===== src/rtl/control_unit_pkg.sv =====
// ============================================================================
// Module      : control_unit_pkg
// Description : Shared types and encodings for the control unit: FSM states,
//               instruction classes, opcode/ext fields, ALU operation codes
//               and datapath select codes.
// Revision    : 1.0 - initial release
// ============================================================================
`default_nettype none

package control_unit_pkg;

  // Controller states
  typedef enum logic [2:0] {
    ST_FETCH     = 3'd0,
    ST_DECODE    = 3'd1,
    ST_EXECUTE   = 3'd2,
    ST_WRITEBACK = 3'd3,
    ST_HALT      = 3'd4
  } state_t;

  // How an instruction moves through EXECUTE
  typedef enum logic [1:0] {
    CLS_WRITEBACK  = 2'd0,  // ALU result written in a separate WRITEBACK cycle
    CLS_EXEC_WRITE = 2'd1,  // register written directly in EXECUTE (moves)
    CLS_COMPARE    = 2'd2,  // flags only, no register write
    CLS_ILLEGAL    = 2'd3
  } instr_class_t;

  // Primary opcodes, instruction[15:12]
  localparam logic [3:0] OPC_REG   = 4'h0;
  localparam logic [3:0] OPC_ANDI  = 4'h1;
  localparam logic [3:0] OPC_ORI   = 4'h2;
  localparam logic [3:0] OPC_XORI  = 4'h3;
  localparam logic [3:0] OPC_ADDI  = 4'h5;
  localparam logic [3:0] OPC_SHIFT = 4'h8;
  localparam logic [3:0] OPC_SUBI  = 4'h9;
  localparam logic [3:0] OPC_CMPI  = 4'hB;
  localparam logic [3:0] OPC_MOVI  = 4'hD;
  localparam logic [3:0] OPC_LUI   = 4'hF;

  // Extended opcodes, instruction[7:4]
  localparam logic [3:0] EXT_LSHI0 = 4'h0;
  localparam logic [3:0] EXT_AND   = 4'h1;
  localparam logic [3:0] EXT_LSHI1 = 4'h1;
  localparam logic [3:0] EXT_OR    = 4'h2;
  localparam logic [3:0] EXT_XOR   = 4'h3;
  localparam logic [3:0] EXT_LSH   = 4'h4;
  localparam logic [3:0] EXT_ADD   = 4'h5;
  localparam logic [3:0] EXT_SUB   = 4'h9;
  localparam logic [3:0] EXT_CMP   = 4'hB;
  localparam logic [3:0] EXT_MOV   = 4'hD;

  // ALU operation codes
  localparam logic [2:0] ALU_ADD   = 3'd0;
  localparam logic [2:0] ALU_SUB   = 3'd1;
  localparam logic [2:0] ALU_CMP   = 3'd2;
  localparam logic [2:0] ALU_AND   = 3'd3;
  localparam logic [2:0] ALU_OR    = 3'd4;
  localparam logic [2:0] ALU_XOR   = 3'd5;
  localparam logic [2:0] ALU_SHIFT = 3'd6;

  // ALU A-operand select
  localparam logic [1:0] ALU_A_PC       = 2'd0;
  localparam logic [1:0] ALU_A_SRC      = 2'd1;
  localparam logic [1:0] ALU_A_IMM_SEXT = 2'd2;
  localparam logic [1:0] ALU_A_IMM_ZEXT = 2'd3;

  // ALU B-operand select
  localparam logic ALU_B_DEST = 1'b0;
  localparam logic ALU_B_ONE  = 1'b1;

  // Register write-data select
  localparam logic [1:0] WD_RESULT   = 2'd0;
  localparam logic [1:0] WD_SRC      = 2'd1;
  localparam logic [1:0] WD_IMM_ZEXT = 2'd2;
  localparam logic [1:0] WD_IMM_UP   = 2'd3;

endpackage

`default_nettype wire


===== src/rtl/control_decoder.sv =====
// ============================================================================
// Module      : control_decoder
// Description : Combinational instruction classifier. Maps an instruction
//               word to its execution class, ALU operation, A-operand select,
//               register write-data select, status update and legality.
// Revision    : 1.0 - initial release
// ============================================================================
`default_nettype none

module control_decoder
  import control_unit_pkg::*;
#(
  parameter int WIDTH = 16
) (
  input  logic [WIDTH-1:0] instruction,
  output instr_class_t     instr_class,
  output logic [2:0]       alu_operation,
  output logic [1:0]       alu_a_select,
  output logic [1:0]       write_data_select,
  output logic             status_update,
  output logic             legal
);

  logic [3:0] opcode;
  logic [3:0] ext;
  logic       unused_fields;

  assign opcode        = instruction[15:12];
  assign ext           = instruction[7:4];
  // Register and immediate fields are consumed by the datapath, not here
  assign unused_fields = ^{instruction[11:8], instruction[3:0]};
  assign legal         = (instr_class != CLS_ILLEGAL);

  // Classify the instruction and pick its execute-phase controls
  always_comb begin
    instr_class       = CLS_ILLEGAL;
    alu_operation     = ALU_ADD;
    alu_a_select      = ALU_A_SRC;
    write_data_select = WD_RESULT;
    status_update     = 1'b0;
    case (opcode)
      OPC_REG: begin
        case (ext)
          EXT_ADD: begin instr_class = CLS_WRITEBACK; alu_operation = ALU_ADD; status_update = 1'b1; end
          EXT_SUB: begin instr_class = CLS_WRITEBACK; alu_operation = ALU_SUB; status_update = 1'b1; end
          EXT_CMP: begin instr_class = CLS_COMPARE;   alu_operation = ALU_CMP; status_update = 1'b1; end
          EXT_AND: begin instr_class = CLS_WRITEBACK; alu_operation = ALU_AND; end
          EXT_OR:  begin instr_class = CLS_WRITEBACK; alu_operation = ALU_OR;  end
          EXT_XOR: begin instr_class = CLS_WRITEBACK; alu_operation = ALU_XOR; end
          EXT_MOV: begin instr_class = CLS_EXEC_WRITE; write_data_select = WD_SRC; end
          default: instr_class = CLS_ILLEGAL;
        endcase
      end
      OPC_ADDI: begin instr_class = CLS_WRITEBACK; alu_a_select = ALU_A_IMM_SEXT; alu_operation = ALU_ADD; status_update = 1'b1; end
      OPC_SUBI: begin instr_class = CLS_WRITEBACK; alu_a_select = ALU_A_IMM_SEXT; alu_operation = ALU_SUB; status_update = 1'b1; end
      OPC_CMPI: begin instr_class = CLS_COMPARE;   alu_a_select = ALU_A_IMM_SEXT; alu_operation = ALU_CMP; status_update = 1'b1; end
      OPC_ANDI: begin instr_class = CLS_WRITEBACK; alu_a_select = ALU_A_IMM_ZEXT; alu_operation = ALU_AND; end
      OPC_ORI:  begin instr_class = CLS_WRITEBACK; alu_a_select = ALU_A_IMM_ZEXT; alu_operation = ALU_OR;  end
      OPC_XORI: begin instr_class = CLS_WRITEBACK; alu_a_select = ALU_A_IMM_ZEXT; alu_operation = ALU_XOR; end
      OPC_MOVI: begin instr_class = CLS_EXEC_WRITE; alu_a_select = ALU_A_IMM_SEXT; write_data_select = WD_IMM_ZEXT; end
      OPC_LUI:  begin instr_class = CLS_EXEC_WRITE; write_data_select = WD_IMM_UP; end
      OPC_SHIFT: begin
        if (ext == EXT_LSH) begin
          instr_class   = CLS_WRITEBACK;
          alu_a_select  = ALU_A_SRC;
          alu_operation = ALU_SHIFT;
        end else if ((ext == EXT_LSHI0) || (ext == EXT_LSHI1)) begin
          instr_class   = CLS_WRITEBACK;
          alu_a_select  = ALU_A_IMM_SEXT;
          alu_operation = ALU_SHIFT;
        end
      end
      default: instr_class = CLS_ILLEGAL;
    endcase
  end

endmodule

`default_nettype wire


===== src/rtl/control_unit.sv =====
// ============================================================================
// Module      : control_unit
// Description : Multi-cycle Moore controller (FETCH, DECODE, EXECUTE,
//               WRITEBACK, HALT) driving datapath selects and write strobes.
//               Build option CONTROL_UNIT_ILLEGAL_HALT_EN: when defined an
//               illegal instruction parks the core in HALT; otherwise it runs
//               as a NOP and halted stays 0.
// Revision    : 1.0 - initial release
// ============================================================================
`default_nettype none

module control_unit
  import control_unit_pkg::*;
#(
  parameter int WIDTH = 16
) (
  input  logic             clock,
  input  logic             reset,
  input  logic [WIDTH-1:0] instruction,
  input  logic             memory_ready,
  output logic [1:0]       alu_a_select,
  output logic             alu_b_select,
  output logic [2:0]       alu_operation,
  output logic             program_counter_write_enable,
  output logic             instruction_write_enable,
  output logic             status_write_enable,
  output logic             register_write_enable,
  output logic [1:0]       register_write_data_select,
  output logic             halted
);

  state_t       state_q;
  state_t       state_d;
  instr_class_t dec_class;
  logic [2:0]   dec_alu_operation;
  logic [1:0]   dec_alu_a_select;
  logic [1:0]   dec_write_data_select;
  logic         dec_status_update;
  logic         dec_legal;

  control_decoder #(
    .WIDTH (WIDTH)
  ) u_decoder (
    .instruction       (instruction),
    .instr_class       (dec_class),
    .alu_operation     (dec_alu_operation),
    .alu_a_select      (dec_alu_a_select),
    .write_data_select (dec_write_data_select),
    .status_update     (dec_status_update),
    .legal             (dec_legal)
  );

  // State register; reset always lands in FETCH, including from HALT
  always_ff @(posedge clock) begin
    if (reset) begin
      state_q <= ST_FETCH;
    end else begin
      state_q <= state_d;
    end
  end

  // Next-state and Moore outputs; reset gates every output to 0 immediately
  always_comb begin
    state_d                      = state_q;
    alu_a_select                 = ALU_A_PC;
    alu_b_select                 = ALU_B_DEST;
    alu_operation                = ALU_ADD;
    program_counter_write_enable = 1'b0;
    instruction_write_enable     = 1'b0;
    status_write_enable          = 1'b0;
    register_write_enable        = 1'b0;
    register_write_data_select   = WD_RESULT;
    halted                       = 1'b0;
    case (state_q)
      ST_FETCH: begin
        if (memory_ready) begin
          instruction_write_enable = 1'b1;
          state_d                  = ST_DECODE;
        end
      end
      ST_DECODE: begin
        // PC increment happens for every instruction, legal or not
        alu_a_select                 = ALU_A_PC;
        alu_b_select                 = ALU_B_ONE;
        alu_operation                = ALU_ADD;
        program_counter_write_enable = 1'b1;
`ifdef CONTROL_UNIT_ILLEGAL_HALT_EN
        state_d = dec_legal ? ST_EXECUTE : ST_HALT;
`else
        state_d = ST_EXECUTE;
`endif
      end
      ST_EXECUTE: begin
        state_d = ST_FETCH;
        if (dec_legal) begin
          alu_a_select        = dec_alu_a_select;
          alu_b_select        = ALU_B_DEST;
          alu_operation       = dec_alu_operation;
          status_write_enable = dec_status_update;
          case (dec_class)
            CLS_WRITEBACK: state_d = ST_WRITEBACK;
            CLS_EXEC_WRITE: begin
              register_write_enable      = 1'b1;
              register_write_data_select = dec_write_data_select;
            end
            default: state_d = ST_FETCH;
          endcase
        end
      end
      ST_WRITEBACK: begin
        register_write_enable      = 1'b1;
        register_write_data_select = WD_RESULT;
        state_d                    = ST_FETCH;
      end
      ST_HALT: begin
`ifdef CONTROL_UNIT_ILLEGAL_HALT_EN
        halted  = 1'b1;
        state_d = ST_HALT;
`else
        state_d = ST_FETCH;
`endif
      end
      default: state_d = ST_FETCH;
    endcase
    if (reset) begin
      state_d                      = ST_FETCH;
      alu_a_select                 = ALU_A_PC;
      alu_b_select                 = ALU_B_DEST;
      alu_operation                = ALU_ADD;
      program_counter_write_enable = 1'b0;
      instruction_write_enable     = 1'b0;
      status_write_enable          = 1'b0;
      register_write_enable        = 1'b0;
      register_write_data_select   = WD_RESULT;
      halted                       = 1'b0;
    end
  end

endmodule

`default_nettype wire


===== config.mk =====
export PLATFORM = ihp-sg13g2
export DESIGN_NAME = control_unit
export DESIGN_NICKNAME = d
export VERILOG_FILES = /design/src/rtl/control_unit_pkg.sv /design/src/rtl/control_decoder.sv /design/src/rtl/control_unit.sv
export SDC_FILE = /design/constraint.sdc
export NUM_CORES = 1
export LEC_CHECK = 0
export ABC_CLOCK_PERIOD_IN_PS = 1000
export BUFFER_PORTS_ARGS = -buffer_cell sg13g2_buf_2
export CAP_MARGIN = 20
export CORE_AREA = 18 18 81 84
export DETAILED_ROUTE_END_ITERATION = 8
export DIE_AREA = 0 0 99 102
export GPL_TIMING_DRIVEN = 0
export HOLD_SLACK_MARGIN = 0.05
export PLACE_DENSITY = 0.56
export SLEW_MARGIN = 25
export SYNTH_ARGS = -nofsm -noshare
export SYNTH_HDL_FRONTEND = slang
export SYNTH_SLANG_ARGS = --single-unit

===== constraint.sdc =====
create_clock -name clock -period 1 [get_ports clock]
set_input_delay 0 -clock clock [delete_from_list [all_inputs] [get_ports clock]]
set_output_delay 0 -clock clock [all_outputs]
set_load 0.01 [all_outputs]

-- Word-level counts from Yosys, hierarchy flattened
Cells that the tools add are included.
- reductions and logical operators: 12
- multiplexer cells: 41
- equality and inequality tests: 23
- operators with widths (cell ; count):
    $eq 4x4->1 const B ; 8
    $mux 2 ; 13
    $pmux 3 s7 ; 1
    $mux 3 ; 6
    $pmux 2 s3 ; 3
    $eq 4x2->1 const B ; 4
    $pmux 3 s5 ; 1
    $mux 1 ; 13
    $eq 4x3->1 const B ; 3
    $pmux 2 s5 ; 1
    $reduce_or 5->1 ; 2
    $pmux 3 s3 ; 1
    $reduce_or 3->1 ; 3
    $eq 4x1->1 const B ; 2
    $logic_not 4->1 ; 2
    $eq 3x2->1 const B ; 2
    $ne 2x2->1 const B ; 2
    $pmux 1 s2 ; 2
    $reduce_or 4->1 ; 1
    $eq 3x1->1 const B ; 1
    $logic_not 3->1 ; 1
    $eq 2x1->1 const B ; 1
    $logic_not 2->1 ; 1
    $reduce_or 2->1 ; 1
    $logic_or 1x1->1 ; 1
- output and inout bits: 13
- word-level logic and storage cells: 77
- register bits after elaboration: 3
- input bits: 19

-- Longest topological paths before layout
Gate-level depths: netlist of the first run.
- depth in word-level cells: 10
- mapped depth: 6
- mapped depth without buffers: 5

-- Modules after synthesis
A second synthesis of the first run with hierarchy kept.
- cells, all modules: 97
- area total of the unflattened synthesis: 990.6 µm²
- modules (own cells, without submodules) (module ; times used ; sequential area each (µm²) ; area each (µm²) ; cells each):
    control_decoder ; 1 ; 0.0 ; 627.7 ; 67
    control_unit ; 1 ; 98.0 ; 362.9 ; 30

-- Worst setup path before layout of the first run
Ideal clock, no wire load.
- path kind: register to register
- start point: register state_q[1]
- end point: register state_q[0]
- stages on the path, launching flop included: 6
- arrival time: 696 ps
- buffers on the path: 0
- setup slack: 174 ps
- setup time: 130 ps
- required time: 870 ps
- clock period less this slack: 826 ps
- cells stage by stage: dfrbpq_1 nor2b_1 nand2b_2 nor2b_1 nand3_1 o21ai_1
- longest elaborated chain between the ends: 2
- elaborated cells on any way between the ends: 5
- classes of those cells: eq/ne: 3; mux: 1; reduce/logical: 1
- ends and longest elaborated chain (what ; line ; RTL):
    from (decl) ; control_unit.sv:32 ; state_t state_q;
    from (signal assigned) ; control_unit.sv:58 ; state_q <= state_d;
    $eq 3x2->1 (tied with other cells) ; control_unit.sv:74 ; case (state_q)
    $pmux 3 s3 / $ne 2x2->1 (equally long branches) ; -- ;
Parallel ways exist; a longest one is shown, timed or not.
A chain may end at the register's enable or synchronous reset.

-- Worst setup path after layout of the first run
- start point: input port instruction[12]
- end point: output port register_write_enable
- longest elaborated chain between the ends: 8
- elaborated cells on any way between the ends: 19
- classes of those cells: eq/ne: 11; mux: 5; reduce/logical: 3
- ends and longest elaborated chain (what ; line ; RTL):
    from (decl) ; control_unit.sv:19 ; input logic [WIDTH-1:0] instruction,
    $eq 4x3->1 (tied with other cells) ; control_decoder.sv:41 ; case (opcode)
    $reduce_or 5->1 (no source line) / $reduce_or 2->1 (equally long branches) ; -- ;
    $pmux 2 s5 * ; control_decoder.sv:41 ;
    $eq 2x1->1 ; control_unit.sv:100 ; case (dec_class)
    $mux 1 ; control_unit.sv:100 ;
    $mux 1 * ; control_unit.sv:95 ; if (dec_legal) begin
    $pmux 1 s2 * ; control_unit.sv:74 ;
    $mux 1 * ; control_unit.sv:125 ; if (reset) begin
    to (decl) ; control_unit.sv:27 ; output logic register_write_enable,
Mark *: on every way between the ends. The rest lies on a longest branch, timed or not.

==> flow_summary.toml, run 1 <==
[status]
status = "finished clean"

[clocking]
clk_pin_slew_ns = 0.02
cts_sinks = 2
clockBufferDepth = 2
cts_tree = "built"
cts_made_buffers = 3
clk_latency_ns = 0.13
cts-htree-levels = 1
clock-root-buffer = "buf_2"

[final_layout]
final_cell_mix = "buf_2, nor2_1, buf_1, o21ai_1, a21oi_1"
biggestRegsByFlops = "state_q x2"
area_delta_synth_final_pct = 36.4
drive_gt1_frac = 0.315
fill_cells = 307
diodes = 0
final_util = 0.305
final_nets = 145
largest_register_ffs = 2
largest-register = "state_q"
final_common_cell = "buf_2"

[placement]
dp_hpwl_um = 2000
io_buffers = 21
gp_routability_congestion = 0.479

[synth]
post-synth-top-area-cell = "dfrbpq_1"
synth_area_leaders = "dfrbpq_1, nor2_1, a21oi_1"
synth_seq_cells = 2
synthFlopType = "dfrbpq_1"
yosysSeqAreaShare = 0.109
ys_warn_count = 1
synthesis.area_sq_um = 896
syn_inst = 89
yosysTopAreaCellShare = 0.109
ys_types = 28
synth_area_per_cell_sq_um = 10.1

[routing]
final_antenna_net_count = 0
post_drt_wl_per_cell_um = 20.1
drtIter0Drc = 112
drcViolationCount = 0
first_pass_iters = 4
wl_um = 2490
num_vias = 673
avgViaCountPerCell = 5.43

[power_and_ir_drop]
p_int_w = 0.000238
seq_power_share = 0.340
p_per_area_mw_per_mm2 = 280
p_leak_nw = 174
ir_drop_v = 0.000658
swShare = 0.307
p_sw_w = 0.000105
p_comb_frac = 0.401
totalPowerFinal_w = 0.000343
clockPowerShare = 0.259

[grt]
antenna_found_initial = 0
grt_overflow_total = 0
track_usage = 0.0358
grt_max_degree = 9
grt_pass1_wl_um = 4050
grt_pass1_vias = 672

[worst_setup_path]
cp-end-kind = "output pin"
cp_slowest_cell = "or4_1"
worstPathRequired_ns = 1.00
cp-start-kind = "primary input"
critPathKind = "primary input to output pin"
crit_path_frequent_cell = "buf_2"
cp_top_family = "buffers and inverters"
cp.arrival_ns = 0.91
cp_max_fo = 8
path_cells = "buf_8 > buf_2 > or4_1 > a21oi_2 > a221oi_1 > buf_1 > nand2b_1 > o21ai_1 > buf_2"
cpPeakStageDelay_ns = 0.21
crit_buf_inv = 4

[timing]
drv_fanout = 0
max_freq_ghz = 1.10
min_period_over_period = 0.913
clock_skew_ns = 0.000281
hold_violations = 0
relSlewSlack = 0.910
worst_pin_slew_ns = 0.225
finalSetupViolCount = 0
slew_violations = 0
fin_crit_ns = 0.913

[floorplanning]
core_sq_mm = 0.00401
die_h_um = 102
die-area_sq_mm = 0.0101
start_util = 0.224
taps = 0
fp.dieW_um = 99
io_pins = 32
rows = 17

[hold_path]
hp-class = "primary input to flip-flop"

[job]
cap_violations = 0
-- through the flow --
stage	cell area, sq um	setup TNS (ns)	worst slack (ns)	instances	hold WS [ns]
after floorplan	904	0	0.174	90	0.0854
after CTS	1160	0	0.00990	119	0.0560
final	1220	0	0.0872	124	0.0568
after detailed placement	1130	-0.00286	-0.00286	116	0.196
after global placement	1090	0	0.0603	111	0.194
after global routing	1220	-0.0109	-0.0109	124	0.0626
-- tightest hold or removal path, cell delays in order --
cell and delay [ns]:
buf_2 0.06, nand3b_1 0.05, o21ai_1 0.04
-- per-layer routing --
| layer | GRT usage | routed length, um |
|---|---|---|
| Metal5 | 0 | 0 |
| Metal2 | 0.0964 | 1400 |
| Metal4 | 0 | 86 |
| Metal3 | 0.0513 | 1010 |
-- synth_stat cells (2+ instances only) --
| master | instances |
|---|---|
| dfrbpq_1 | 2 |
| inv_1 | 8 |
| a22oi_1 | 5 |
| nand3b_1 | 3 |
| a21oi_1 | 9 |
| nand3_1 | 3 |
| nand2b_1 | 5 |
| buf_2 | 2 |
| buf_1 | 3 |
| nand2_1 | 5 |
| nor2b_1 | 5 |
| nor2_1 | 12 |
| nor3_1 | 4 |
| o21ai_1 | 9 |
-- power by group through the flow --
stage | logic [W] | registers, W | clock network, W
5_1_grt | 0.000153 | 0.000117 | 0.000106
4_1_cts | 0.000127 | 0.000117 | 0.0000924
6_report | 0.000137 | 0.000117 | 0.0000889
3_3_place_gp | 0.000121 | 0.000117 | 0
2_1_floorplan | 0.0000802 | 0.000117 | 0
3_5_place_dp | 0.000126 | 0.000117 | 0
-- area by class of cell --
type	instances	area [sq um]	area share
Multi-Input combinational cell	71	688	0.562
Timing Repair Buffer	31	281	0.230
Sequential cell	2	98.0	0.0801
Buffer	6	63.5	0.0519
Inverter	8	43.5	0.0356
Clock buffer	3	27.2	0.0223
Tie cell	3	21.8	0.0178
-- logic make-up after synthesis --
logic type,after synthesis,share of synthesized area
and+or+nand+nor,44,0.445
DFF,2,0.109
other,2,0.0162
muxes,1,0.0202
buffers and inverters,14,0.119
AOI/OAI and AO/OA,26,0.289
-- final timing paths --
| kind | from | end | slack [ns] | cells past startpoint |
|---|---|---|---|---|
| worst max-delay path | instruction[12] | register_write_enable | 0.09 | 9 |
| worst min-delay path | memory_ready | state_q[0]$_SDFFE_PP0P_ | 0.06 | 3 |
| worst max register to register | state_q[1]$_SDFFE_PP0P_ | state_q[1]$_SDFFE_PP0P_ | 0.23 | 5 |
| worst min register to register | state_q[0]$_SDFFE_PP0P_ | state_q[1]$_SDFFE_PP0P_ | 0.32 | 2 |
-- timing repair --
action,CTS,global route
endpoints found under the hold margin,0,0
endpoints found under the setup margin,1,5
setup buffers,0,5
hold buffers,0,0
resized for setup,1,9
pin swaps,0,4
Power figures use the tool's default switching activity.
==> inputs of run 2 (changes only) <==
Settings changed: CAP_MARGIN 20 to not set, REMOVE_ABC_BUFFERS set to 1.
==> flow_summary.toml, run 2 (synthesis results as in run 1) <==
[status]
status = "finished clean"

[power_and_ir_drop]
seq_power_share = 0.334
p_comb_frac = 0.401
clockPowerShare = 0.265
swShare = 0.313
p_int_w = 0.000240
ir_drop_v = 0.000778
p_leak_nw = 174
p_per_area_mw_per_mm2 = 285
p_sw_w = 0.000109

[routing]
wl_um = 2580
first_pass_iters = 4
num_vias = 696
avgViaCountPerCell = 5.85
final_antenna_net_count = 0
wl_metal2_um = 1380
drtIter0Drc = 74
dr_wl_metal4_um = 108
post_drt_wl_per_cell_um = 21.7
wl_metal3_um = 1100
drcViolationCount = 0

[timing]
slew_violations = 0
min_period_over_period = 0.890
fin_crit_ns = 0.890
relSlewSlack = 0.911
timing.setup.tns_ns = 0
finalSetupViolCount = 0
drv_fanout = 0
clock_skew_ns = 0.00531
rsz0062_at_grt = "true"
max_freq_ghz = 1.12
hold_violations = 0
worst_pin_slew_ns = 0.223

[final_layout]
largest-register = "state_q"
area_delta_synth_final_pct = 36.8
regArea_sq_um = 98.0
drive_gt1_frac = 0.319
final_util = 0.306
final_nets = 140
multi_input_area_sq_um = 688
diodes = 0
biggestRegsByFlops = "state_q x2"
final_cell_mix = "buf_2, nor2_1, o21ai_1, a21oi_1, inv_1"
fill_cells = 306
final_cell_count_no_fill = 119
final_common_cell = "buf_2"
largest_register_ffs = 2

[worst_setup_path]
cp-start-kind = "flip-flop"
cp-end-kind = "output pin"
regToRegSetupSlack_ns = 0.12
rr_worst_depth = 6
cp_max_fo = 8
worstPathRequired_ns = 1.00
critPathKind = "flip-flop to output pin"
r2r_start = "state_q[1]$_SDFFE_PP0P_"
r2r-end = "state_q[1]$_SDFFE_PP0P_"
cp.arrival_ns = 0.89

[grt]
grt_max_degree = 9
grt_pass1_wl_um = 4280
grt_pass1_vias = 717
track_usage = 0.0380
antenna_found_initial = 0
grt_overflow_total = 0

[clocking]
cts_tree = "built"
clockBufferDepth = 2
clk_latency_ns = 0.14
clk_pin_slew_ns = 0.03
cts-htree-levels = 1
clock-root-buffer = "buf_2"
cts_made_buffers = 3
cts_hold_buffers = 0
cts_sinks = 2

[hold_path]
hp-class = "primary input to flip-flop"
holdPathEnd = "state_q[0]$_SDFFE_PP0P_"
hold_start = "memory_ready"
min_path_cells = 3

[floorplanning]
fp.dieW_um = 99
io_pins = 32
die_h_um = 102
rows = 17
core_sq_mm = 0.00401
die-area_sq_mm = 0.0101
start_util = 0.224
taps = 0

[placement]
dp_hpwl_um = 2070
gp_routability_congestion = 0.512
io_buffers = 22
dpl.cell_count = 113

[job]
cap_violations = 0
run 2: cell types whose count changed in the layout (fill, tap and decap cells not counted), sizes merged:
| cell | change |
|---|---|
| buf | -5 |
run 2: final cells by class:
class,instances,area share
multi-input cells,71,0.561
clock buffers,3,0.0222
inverters,8,0.0355
tie cells,3,0.0178
repair buffers,32,0.284
flip-flops and latches,2,0.0799
run 2: what timing repair did:
action | 4_1_cts | 5_1_grt
setup endpoints to repair | 4 | 7
gates resized for setup | 4 | 14
cloned | 0 | 0
pin swaps | 1 | 4
setup buffers | 0 | 4
run 2: how the worst max path moves through the flow:
| stage | cells past startpoint | slack [ns] | endpoint | from |
|---|---|---|---|---|
| after global routing | 7 | -0.01 | alu_a_select[0] | instruction[7] |
| after floorplan | 5 | 0.17 | state_q[0]$_SDFFE_PP0P_ | state_q[1]$_SDFFE_PP0P_ |
| after CTS | 8 | 0.01 | register_write_enable | instruction[13] |
| after global placement | 5 | 0.05 | state_q[0]$_SDFFE_PP0P_ | state_q[1]$_SDFFE_PP0P_ |
| final | 7 | 0.11 | alu_a_select[0] | state_q[1]$_SDFFE_PP0P_ |
| after detailed placement | 8 | -0.19 | state_q[1]$_SDFFE_PP0P_ | instruction[14] |
run 2: worst max-delay path, stage by stage (launching register included):
cell,delay [ns]
dfrbpq_1,0.19
nor2b_2,0.14
nand2b_2,0.07
buf_8,0.10
nor2_2,0.05
o21ai_1,0.05
a21oi_1,0.07
buf_2,0.10
run 2: metrics by stage:
step	instance area [sq um]	hold WS, ns	total power (W)	worst slack [ns]
after floorplan	840	0.0393	0.000181	0.174
after global placement	1040	0.197	0.000231	0.0513
after detailed placement	1090	0.199	0.000239	-0.186
after CTS	1120	0.0539	0.000334	0.00996
after global routing	1230	0.0627	0.000377	-0.0129
final	1230	0.0557	0.000349	0.110
run 2: power groups by stage:
stage	registers, W	clock network, W	logic (W)
2_1_floorplan	0.000117	0	0.0000646
6_report	0.000117	0.0000925	0.000140
3_5_place_dp	0.000118	0	0.000121
4_1_cts	0.000117	0.0000942	0.000123
5_1_grt	0.000117	0.000103	0.000157
3_3_place_gp	0.000118	0	0.000113
run 2: metal layers:
metal | up-vias | part of all wire | global-route usage
Metal1 | 361 | - | -
Metal2 | 314 | 0.53 | 0.102
Metal3 | 21 | 0.42 | 0.0543
Metal4 | 0 | 0.042 | 0
Metal5 | - | 0 | 0
==> inputs of run 3 (changes only) <==
Settings changed: ABC_CLOCK_PERIOD_IN_PS 1000 to 830, CORE_AREA 18 18 81 84 to 25 25 88 91, DIE_AREA 0 0 99 102 to 0 0 113 116.
Clock period 1 ns to 0.83 ns, I/O delays scaled along.
==> flow_summary.toml, run 3 (synthesis results as in run 1) <==
[clocking]
cts_sinks = 2
cts_made_buffers = 3
cts_tree = "built"
clock-root-buffer = "buf_2"
clk_pin_slew_ns = 0.02
clk_latency_ns = 0.14
cts-htree-levels = 1
cts_hold_buffers = 0
clockBufferDepth = 2

[final_layout]
largest-register = "state_q"
diodes = 0
largest_register_ffs = 2
area_delta_synth_final_pct = 93.9
final_cell_mix = "buf_1, buf_2, o21ai_1, a21oi_1"
final_cell_count_no_fill = 143
final_cell_area_sq_mm = 0.00174
biggestRegsByFlops = "state_q x2"
final_nets = 164
final_common_cell = "buf_1"
drive_gt1_frac = 0.392

[grt]
grt_pass1_wl_um = 4800
grt_max_degree = 9
grt_pass1_vias = 750
grt_overflow_total = 0
track_usage = 0.0327
antenna_found_initial = 0

[floorplanning]
core_sq_mm = 0.00401
fp.dieW_um = 113
rows = 17
die_h_um = 116
die-area_sq_mm = 0.0131
io_pins = 32
start_util = 0.224
taps = 0

[placement]
dpl.cell_count = 113
io_buffers = 22
dp_hpwl_um = 2240
gp_routability_congestion = 0.529
postPlaceCellArea_sq_mm = 0.00109

[power_and_ir_drop]
p_per_area_mw_per_mm2 = 297
totalPowerFinal_w = 0.000517
p_leak_nw = 155
ir_drop_v = 0.00174

[timing]
worst_pin_slew_ns = 0.209
hold_ws_ns = 0.0625
worst_slack_ns = -0.0683
drv_fanout = 0
timing.setup.tns_ns = -0.290
fin_crit_ns = 0.898
finalSetupViolCount = 8
relSlewSlack = 0.917
clock_skew_ns = 0.00486
hold_violations = 0
rsz0062_at_grt = "true"
min_period_over_period = 1.08
max_freq_ghz = 1.11
slew_violations = 0

[routing]
post_drt_wl_per_cell_um = 23.7
first_pass_iters = 4
final_antenna_net_count = 0
wl_metal3_um = 1360
drtIter0Drc = 158
num_vias = 819
drcViolationCount = 0
avgViaCountPerCell = 5.73
dr_wl_metal4_um = 157
wl_metal2_um = 1880
wl_um = 3390

[worst_setup_path]
worstPathRequired_ns = 0.83
cp.arrival_ns = 0.90
cp_max_fo = 2
cp-end-kind = "output pin"
cp-start-kind = "primary input"
critPathKind = "primary input to output pin"

[status]
status = "finished, violations left"
violations = "negative setup slack"

[hold_path]
hp-class = "primary input to flip-flop"

[job]
cap_violations = 0
[run 3: layout make-up]
type                            count  area (sq um)
Inverter                            8          43.5
Timing Repair Buffer               56           798
Tie cell                            3          21.8
Sequential cell                     2          99.8
Clock buffer                        3          27.2
Multi-Input combinational cell     71           748
Fill cell                         268          2270
[run 3: final timing paths]
path,startpoint,to,slack (ns),cells after the start
setup / recovery,instruction[13],register_write_enable,-0.07,9
hold / removal,memory_ready,state_q[0]$_SDFFE_PP0P_,0.06,3
setup reg to reg,state_q[1]$_SDFFE_PP0P_,state_q[0]$_SDFFE_PP0P_,0.02,5
hold reg to reg,state_q[0]$_SDFFE_PP0P_,state_q[1]$_SDFFE_PP0P_,0.32,2
[run 3: worst max-delay path, stage by stage]
cell and delay (ns):
buf_16 0.06, buf_8 0.07, or4_1 0.22, a21oi_2 0.07, a221oi_1 0.10, buf_1 0.10
nand2b_1 0.08, o21ai_1 0.09, buf_2 0.11
[run 3: power breakdown]
part	internal (W)	switching [W]
Clock	0.0000702	0.0000425
Combinational	0.000152	0.000111
Sequential	0.000139	0.00000291
Total	0.000361	0.000156
[run 3: metal layers]
metal,vias up,share of wire,global-route usage
Metal3,30,0.40,0.0470
Metal2,380,0.55,0.0879
Metal4,0,0.046,0
Metal1,409,-,-
Metal5,-,0,0
[run 3: metrics by stage]
stage                     worst slack [ns]  utilization
after floorplan                    0.00433            -
after global placement              -0.118        0.259
after detailed placement            -0.381        0.272
after CTS                          -0.0609        0.347
after global routing                -0.172        0.433
final                              -0.0683        0.433
[run 3: timing repair]
item,CTS,global route
setup endpoints to repair,11,12
pin swaps,4,12
gates resized for setup,29,25
setup buffers,13,16
